**src/rtl/alu_arbiter.sv**
```systemverilog
// Shares one combinational Alu between two valid/ready requesters and buffers
// one registered result per requester (round-robin or fixed priority).
module alu_arbiter #(
  parameter int DATA_WIDTH = 32,
  parameter bit FIXED_PRIO = 1'b0
) (
  input  logic                  clk,
  input  logic                  rst,

  input  logic                  req0_valid_i,
  output logic                  req0_ready_o,
  input  logic [3:0]            req0_op_i,
  input  logic [DATA_WIDTH-1:0] req0_rs1_i,
  input  logic [DATA_WIDTH-1:0] req0_rs2_i,
  output logic                  rsp0_valid_o,
  input  logic                  rsp0_ready_i,
  output logic [DATA_WIDTH-1:0] rsp0_rd_o,
  output logic                  rsp0_zr_o,

  input  logic                  req1_valid_i,
  output logic                  req1_ready_o,
  input  logic [3:0]            req1_op_i,
  input  logic [DATA_WIDTH-1:0] req1_rs1_i,
  input  logic [DATA_WIDTH-1:0] req1_rs2_i,
  output logic                  rsp1_valid_o,
  input  logic                  rsp1_ready_i,
  output logic [DATA_WIDTH-1:0] rsp1_rd_o,
  output logic                  rsp1_zr_o,

  output logic [3:0]            alu_op_o,
  output logic [DATA_WIDTH-1:0] alu_rs1_o,
  output logic [DATA_WIDTH-1:0] alu_rs2_o,
  input  logic [DATA_WIDTH-1:0] alu_rd_i,
  input  logic                  alu_zr_i
);

  logic last_grant;
  logic elig0;
  logic elig1;
  logic grant0;
  logic grant1;

  // A full buffer still accepts if it is being drained in the same cycle.
  assign elig0 = req0_valid_i && (!rsp0_valid_o || rsp0_ready_i);
  assign elig1 = req1_valid_i && (!rsp1_valid_o || rsp1_ready_i);

  always_comb begin
    // NOTE: every output of this block gets a default first, so no path
    // leaves a value to be remembered and no latch is inferred.
    grant0 = 1'b0;
    grant1 = 1'b0;
    if (!rst) begin
      if (elig0 && elig1) begin
        if (FIXED_PRIO || last_grant) grant0 = 1'b1;
        else                          grant1 = 1'b1;
      end else begin
        grant0 = elig0;
        grant1 = elig1;
      end
    end
  end

  assign req0_ready_o = grant0;
  assign req1_ready_o = grant1;

  always_comb begin
    alu_op_o  = 4'b0000;
    alu_rs1_o = '0;
    alu_rs2_o = '0;
    if (grant0) begin
      alu_op_o  = req0_op_i;
      alu_rs1_o = req0_rs1_i;
      alu_rs2_o = req0_rs2_i;
    end else if (grant1) begin
      alu_op_o  = req1_op_i;
      alu_rs1_o = req1_rs1_i;
      alu_rs2_o = req1_rs2_i;
    end
  end

  always_ff @(posedge clk or posedge rst) begin
    if (rst) begin
      last_grant   <= 1'b1;
      rsp0_valid_o <= 1'b0;
      rsp0_rd_o    <= '0;
      rsp0_zr_o    <= 1'b0;
      rsp1_valid_o <= 1'b0;
      rsp1_rd_o    <= '0;
      rsp1_zr_o    <= 1'b0;
    end else begin
      // NOTE: non-blocking assignments so every register samples the values
      // from before this edge, independent of statement order.
      if (grant0) begin
        rsp0_valid_o <= 1'b1;
        rsp0_rd_o    <= alu_rd_i;
        rsp0_zr_o    <= alu_zr_i;
      end else if (rsp0_ready_i) begin
        rsp0_valid_o <= 1'b0;
      end

      if (grant1) begin
        rsp1_valid_o <= 1'b1;
        rsp1_rd_o    <= alu_rd_i;
        rsp1_zr_o    <= alu_zr_i;
      end else if (rsp1_ready_i) begin
        rsp1_valid_o <= 1'b0;
      end

      // Idle cycles leave the round-robin pointer where it was.
      if (grant0)      last_grant <= 1'b0;
      else if (grant1) last_grant <= 1'b1;
    end
  end

endmodule

```
**config.mk**
```make
export PLATFORM = ihp-sg13g2
export DESIGN_NAME = alu_arbiter
export DESIGN_NICKNAME = d
export VERILOG_FILES = /design/src/rtl/alu_arbiter.sv
export SDC_FILE = /design/constraint.sdc
export NUM_CORES = 1
export LEC_CHECK = 0
export BUFFER_PORTS_ARGS = -buffer_cell sg13g2_buf_2
export CORE_UTILIZATION = 30
export CTS_CLUSTER_SIZE = 4
export DETAILED_ROUTE_END_ITERATION = 7
export PLACE_DENSITY = 0.69
export SLEW_MARGIN = 20
export SYNTH_ARGS = -nofsm -noshare
export SYNTH_HDL_FRONTEND = slang
export SYNTH_SLANG_ARGS = --single-unit
```
**constraint.sdc**
```tcl
create_clock -name clk -period 3.46 [get_ports clk]
set_input_delay 0.865 -clock clk [delete_from_list [all_inputs] [get_ports clk]]
set_output_delay 0.865 -clock clk [all_outputs]
set_load 0.05 [all_outputs]
```
==> impl_results.md, run 1 <==
* Clk_skew at 2.01 ps
* WL final at ~22000 um
* Fin crit period at roughly 3000 ps
* Clk buf depth at 2
* Synthesized net count at 500
* DR vias at just under 4000
* Worst-path fanout max at 8
* Clk Latency, worst-skew pair at slightly below 300 ps
* Initial Util at 30.9%
* Final setup fails at 0
* Fin. max-slew vios at 0
* Crit. End Element: output pin
* Hold Path Class: reg -> reg
* Post-cts gate resize count at 0
* Yosys warns at 1
* Crit path DAT at about 2100 ps
* Seq/Total Area, Yosys at 51.7%
* DR vias/cell at between 5 and 6
* Drt pass-1 iters at 4
* H-tree depth at 4
* NumNets Final at ~860
* Failing checks: fanout limit
* Initial antenna violation count at 0
* Syn Area/Cell at approximately 20 um2
* Mapped Cells at 325
* Max Freq at 0.332 GHz
* Number of diodes at 0
* CTS buffer count at 17
* Gpl congestion at roughly 0.64
* Yosys reg bits at between 60 and 70
* Worst IR Drop VDD at approximately 2.7 mV
* Mapped Area at 0.00654 mm2
* Grt peak-use layer: Metal2
* CP required at 2590 ps
* Pins over their fanout limit at 1
* Clock sink count at just under 70
* Final hold violations at 0
* Area Overhead vs Synth at 53.9%
* Die area at roughly 0.033 mm2
* Worst slack, placed at 474 ps
* CP startpoint kind: input port
* Core Util, Final at roughly 48%
* Worst flop-to-flop path startpoint: last_grant
* RSZ-0062 raised after global routing: false
* Metal3 Usage GRT at between 10% and 20%
* GRT Metal2 Usage at between 20 and 25%
* Postcts setup bufs at 0
* Hold wc startpoint: rsp0_zr_o
* Metal4 usage at 0%
* Boundary pin count at approximately 310
* PortBufs at 312
* CP startpoint: rsp0_ready_i
* Hpwl dp at ~19000 um
* Core area at 0.0212 mm2
* Slew Limit Headroom at 86.4%
* Routed length per instance at 32.4 um
* Post-CTS Hold Buffers at 0
* Final WS setup at between 400 and 500 ps
* Die X at between 150 and 200 um
* Final antenna-violating net count at 0
* Critical path class: in -> out
* Count of cell types in the netlist at 20
* Setup Total Neg Slack at 0 ps
* Max Cap Viol at 0
* Vias in the first global route at just over 4000
* Status: finished, violations left
* Final period utilization at ~87%
* DRC viols at 0
* Slew @ Worst Pin at around 340 ps
* Reg clk slew, reported paths at about 30 ps
* 1st-iter DRT viols at around 170
* Die height at between 150 and 200 um
* Share of layout cells above drive strength 1 at just under 50%
* Power density over the cells at 346 mW/mm2
* # Taps at 0
* CTS tree: built
* Lkg Pwr at between 700 and 800 nW
* Placement Rows at 38
* Largest net degree at the start of global routing at 17
* All-Layer GR Usage at 8.80%
* Root Driver: buf_8
* First-pass GRT wire length at ~33000 um
* GRT overflow at 0
## flip-flops by register name (all words and copies together) (netlist names)
name,count
rsp1_valid_o,1
rsp0_zr_o,1
rsp0_rd_o,32
rsp1_rd_o,32
rsp0_valid_o,1
last_grant,1
rsp1_zr_o,1
## stage by stage
stage | cell area [um2] | instances | total power [W] | hold WS [ps]
floorplan | 6540 | 325 | 0.00216 | 320
global placement | 9260 | 662 | 0.00248 | 309
detailed placement | 9260 | 662 | 0.00250 | 309
CTS | 10100 | 690 | 0.00350 | 317
global route | 10100 | 690 | 0.00360 | 327
finish | 10100 | 690 | 0.00349 | 315
## kinds of logic (layout without fill, tap and decap cells)
family | count (synthesis) | in the layout | share of synthesized area, %
compound gates | 72 | 72 | 12.1
flops | 69 | 69 | 51.7
mux | 66 | 66 | 18.3
buf+inv | 39 | 404 | 8.68
simple gates | 79 | 79 | 9.21
## final cells by class
cell class	count	area (um2)
multi-input cells	217	2590
inverters	7	39.9
fillers	1235	11100
clock inverters	11	59.9
flip-flops and latches	69	3380
clock buffers	17	749
repair buffers	369	3250
## per-layer routing
metal	wire, um	part of all wire [%]
Metal5	47	0.21
Metal4	492	2.2
Metal2	11400	51
Metal3	10400	47
## worst paths after layout
check                                endpoint  slack (ps)  depth (start not counted)
worst max-delay path            alu_rs1_o[27]         450                          8
worst min-delay path                rsp0_zr_o         310                          1
worst max register to register  rsp0_rd_o[21]        1840                          7
worst min register to register      rsp0_zr_o         310                          1
max in group asynchronous       rsp0_rd_o[10]        1850                          5
min in group asynchronous        rsp1_rd_o[2]         890                          2
## where the power goes
group | internal, W | total (W) | switching, W
sequential | 0.00135 | 0.00143 | 0.0000768
clock | 0.000700 | 0.000992 | 0.000292
combinational | 0.000359 | 0.00107 | 0.000707
## placed cells by master, fill, tap and decap left out
cell      netlist  final
mux2_1         66     66
a21o_1          2      2
nand3_1         1      1
nand4_1         1      1
buf_1           7     55
and2_1          1      1
a22oi_1        68     68
nand2b_2        2      2
buf_8           6      1
buf_16          3     16
buf_2           6    314
a221oi_1        2      2
nor3_1          1      1
nor2_1         68     68
dfrbpq_1       69     69
nand2_1         4      4
inv_2           1      1
inv_1           6     17
nor2b_2         1      1
## worst max-delay path, cell delays in order
cell,delay [ps]
buf_2,60
nand2b_2,130
a221oi_1,320
buf_1,220
buf_1,200
a22oi_1,130
nor2_1,70
buf_2,160
## synthesized netlist by cell type (all sizes together)
master	number	area [um2]
dfrbpq	69	3380
a22oi	68	738
nor2	68	494
mux2	66	1200
buf	32	528
inv	7	39.9
nand2	4	29.0
a21o	2	25.4
a221oi	2	29.0
nand2b	2	29.0
and2	1	9.07
nand3	1	9.07
nand4	1	10.9
nor2b	1	12.7
nor3	1	9.07
Power figures use the tool's default switching activity.
==> run 2, diff against run 1 <==
PLACE_DENSITY = 0.72   (was 0.69)
clock period = 2.65 ns   (was 3.46 ns; I/O delays follow)
==> run 2 against run 1 <==
  * Largest power group unchanged
  * The flow still finishes with violations (fanout limit)
  * Critical path depth up 1
  * Die area unchanged
  * Clock-buffer cell count unchanged
  * Largest cell class unchanged
==> impl_results.md, run 2 (synthesis results as in run 1) <==
* Worst-path fanout max at 8 (unchanged)
* Hold slack final at 313 ps (-1.90 ps)
* Die area at 0.0334 mm2 (unchanged)
* Register area at 0.00338 mm2 (unchanged)
* Most frequent cells in the layout: buf_2, dfrbpq_1, a22oi_1, nor2_1, mux2_1
* Slowest-stage cell, CP: buf_1
* DR WL Metal3 at 9800 um (-6.0%)
* Non-Filler Instances at 691 (+0.14%)
* Post-route Metal2 wirelength at 12100 um (+6.7%)
* Crit path DAT at 1880 ps (-260 ps)
* Area of the multi-input gates at 0.00259 mm2 (unchanged)
* Crit path cell chain: buf_2, nand2b_2, a221oi_1, buf_1, buf_1, buf_1, a22oi_1, nor2_1, buf_2
* All-Layer GR Usage at 8.74% (-0.056 points)
* Die X at 183 um (unchanged)
* Share of layout cells above drive strength 1 at 48.8% (+0.22 points)
* 1st-iter DRT viols at 199 (+20%)
* Most frequent CP cell: buf_1
* Root Driver: buf_8
* CP required at 1990 ps (-600 ps)
* Reg clk slew, reported paths at 30 ps (about the same)
* Boundary pin count at 313 (unchanged)
* H-tree depth at 4 (unchanged)
* Largest net degree at the start of global routing at 17 (unchanged)
* CTS buffer count at 17 (unchanged)
* Hold Path Class: reg -> reg
* Biggest regs: rsp0_rd_o (32), rsp1_rd_o (32)
* CTS tree: built
* CP Buf/Inv Count at 5 (+1)
* Placement Rows at 38 (unchanged)
* Placement Cell Area at 0.00927 mm2 (+0.12%)
* RSZ-0062 raised after global routing: false
* Grt peak-use layer: Metal2
* Clk Latency, worst-skew pair at 290 ps (about the same)
* Hpwl dp at 19300 um (+1.9%)
* Design area at 0.0101 mm2 (+0.11%)
* Critical path class: in -> out
* Slew @ Worst Pin at 263 ps (-79.3 ps)
* Lkg Pwr at 782 nW (+0.18%)
* Clk_skew at 4.78 ps (+2.77 ps)
* Setup Total Neg Slack at 0 ps (unchanged)
* GRT overflow at 0 (unchanged)
* Final hold violations at 0 (unchanged)
* Slew Limit Headroom at 89.5% (+3.2 points)
* Final setup fails at 0 (unchanged)
* Final WS setup at 105 ps (-347 ps)
* Placed cells at 663 (+0.15%)
* Die height at 183 um (unchanged)
* Area Overhead vs Synth at 54.1%
* Status: finished, violations left
* NumNets Final at 857 (+0.12%)
* Max Cap Viol at 0 (unchanged)
* Pins over their fanout limit at 1 (unchanged)
* Post-CTS Hold Buffers at 0 (unchanged)
* Worst IR Drop VDD at 6.32 mV (+140%)
* Initial Util at 30.9% (unchanged)
* Crit. End Element: output pin
* Core area at 0.0212 mm2 (unchanged)
* Number of diodes at 0 (unchanged)
* Critical path depth at 9 (+1)
* R2R cell count at 6 (-1)
* Final antenna-violating net count at 0 (unchanged)
* WL final at 22500 um (+0.75%)
* DR vias/cell at 5.69 (+0.42%)
* Wire length on Metal4 at 575 um (+17%)
* First-pass GRT wire length at 32600 um (-0.33%)
* DR vias at 3929 (+0.56%)
* Crit path max-delay family: buffers and inverters
* Gpl congestion at 0.641 (-0.40%)
* Clock sink count at 69 (unchanged)
* WHS Path Cells at 1 (unchanged)
* Crit-path max cell delay at 180 ps (-140 ps)
* Postcts setup bufs at 0 (unchanged)
* # Taps at 0 (unchanged)
* Routed length per instance at 32.5 um (+0.60%)
* Power density over the cells at 451 mW/mm2 (+30%)
* Worst slack, placed at 122 ps (-352 ps)
* Metal4 usage at 0% (unchanged)
* Metal3 Usage GRT at 13.6% (-0.77 points)
* Initial antenna violation count at 0 (unchanged)
* Clk buf depth at 2 (unchanged)
* CP startpoint kind: input port
* Drt pass-1 iters at 5 (+1)
* PortBufs at 312 (unchanged)
* Max Freq at around 0.39 GHz
* Fin crit period at between 2000 and 3000 ps
* Failing checks: fanout limit
* Post-cts gate resize count at 0 (unchanged)
* Commonest non-fill, non-tap cell in the layout: buf_2
* GRT Metal2 Usage at 22.3% (+0.74 points)
* Fillers at 1213 (-1.8%)
* Final period utilization at just under 100%
* Fin. max-slew vios at 0 (unchanged)
* Vias in the first global route at 4115 (-0.56%)
* DRC viols at 0 (unchanged)
run 2: metrics by stage:
stage,power [W],util (%)
final,0.00454,47.6
after global routing,0.00470,47.6
after CTS,0.00458,47.6
after detailed placement,0.00327,43.8
after global placement,0.00324,43.8
after floorplan,0.00282,-
run 2: worst paths after layout:
| path | startpoint | end | slack [ps] |
|---|---|---|---|
| hold / removal | rsp1_rd_o[18] | rsp1_rd_o[18] | 310 |
| min in group asynchronous | rst | rsp0_zr_o | 880 |
| setup reg to reg | rsp1_valid_o | rsp1_rd_o[14] | 1210 |
| hold reg to reg | rsp1_rd_o[18] | rsp1_rd_o[18] | 310 |
| max in group asynchronous | rst | rsp1_rd_o[15] | 870 |
| setup / recovery | rsp0_ready_i | alu_rs2_o[12] | 100 |
run 2: final cells by class:
type                    count  share of cell area, %
flip-flops and latches     69                   33.5
multi-input cells         217                   25.7
clock buffers              17                   7.43
inverters                   7                  0.396
clock inverters            11                  0.594
repair buffers            370                   32.3
run 2: metal layers:
layer / vias up / share of wire (%)
Metal1: 1956 / -
Metal2: 1855 / 54
Metal3: 118 / 44
Metal4: 0 / 2.6
Metal5: - / 0
run 2: report_power, final:
part,internal [W],switching [W],total (W)
Combinational,0.000470,0.000922,0.00139
Clock,0.000914,0.000376,0.00129
Sequential,0.00176,0.0000977,0.00186
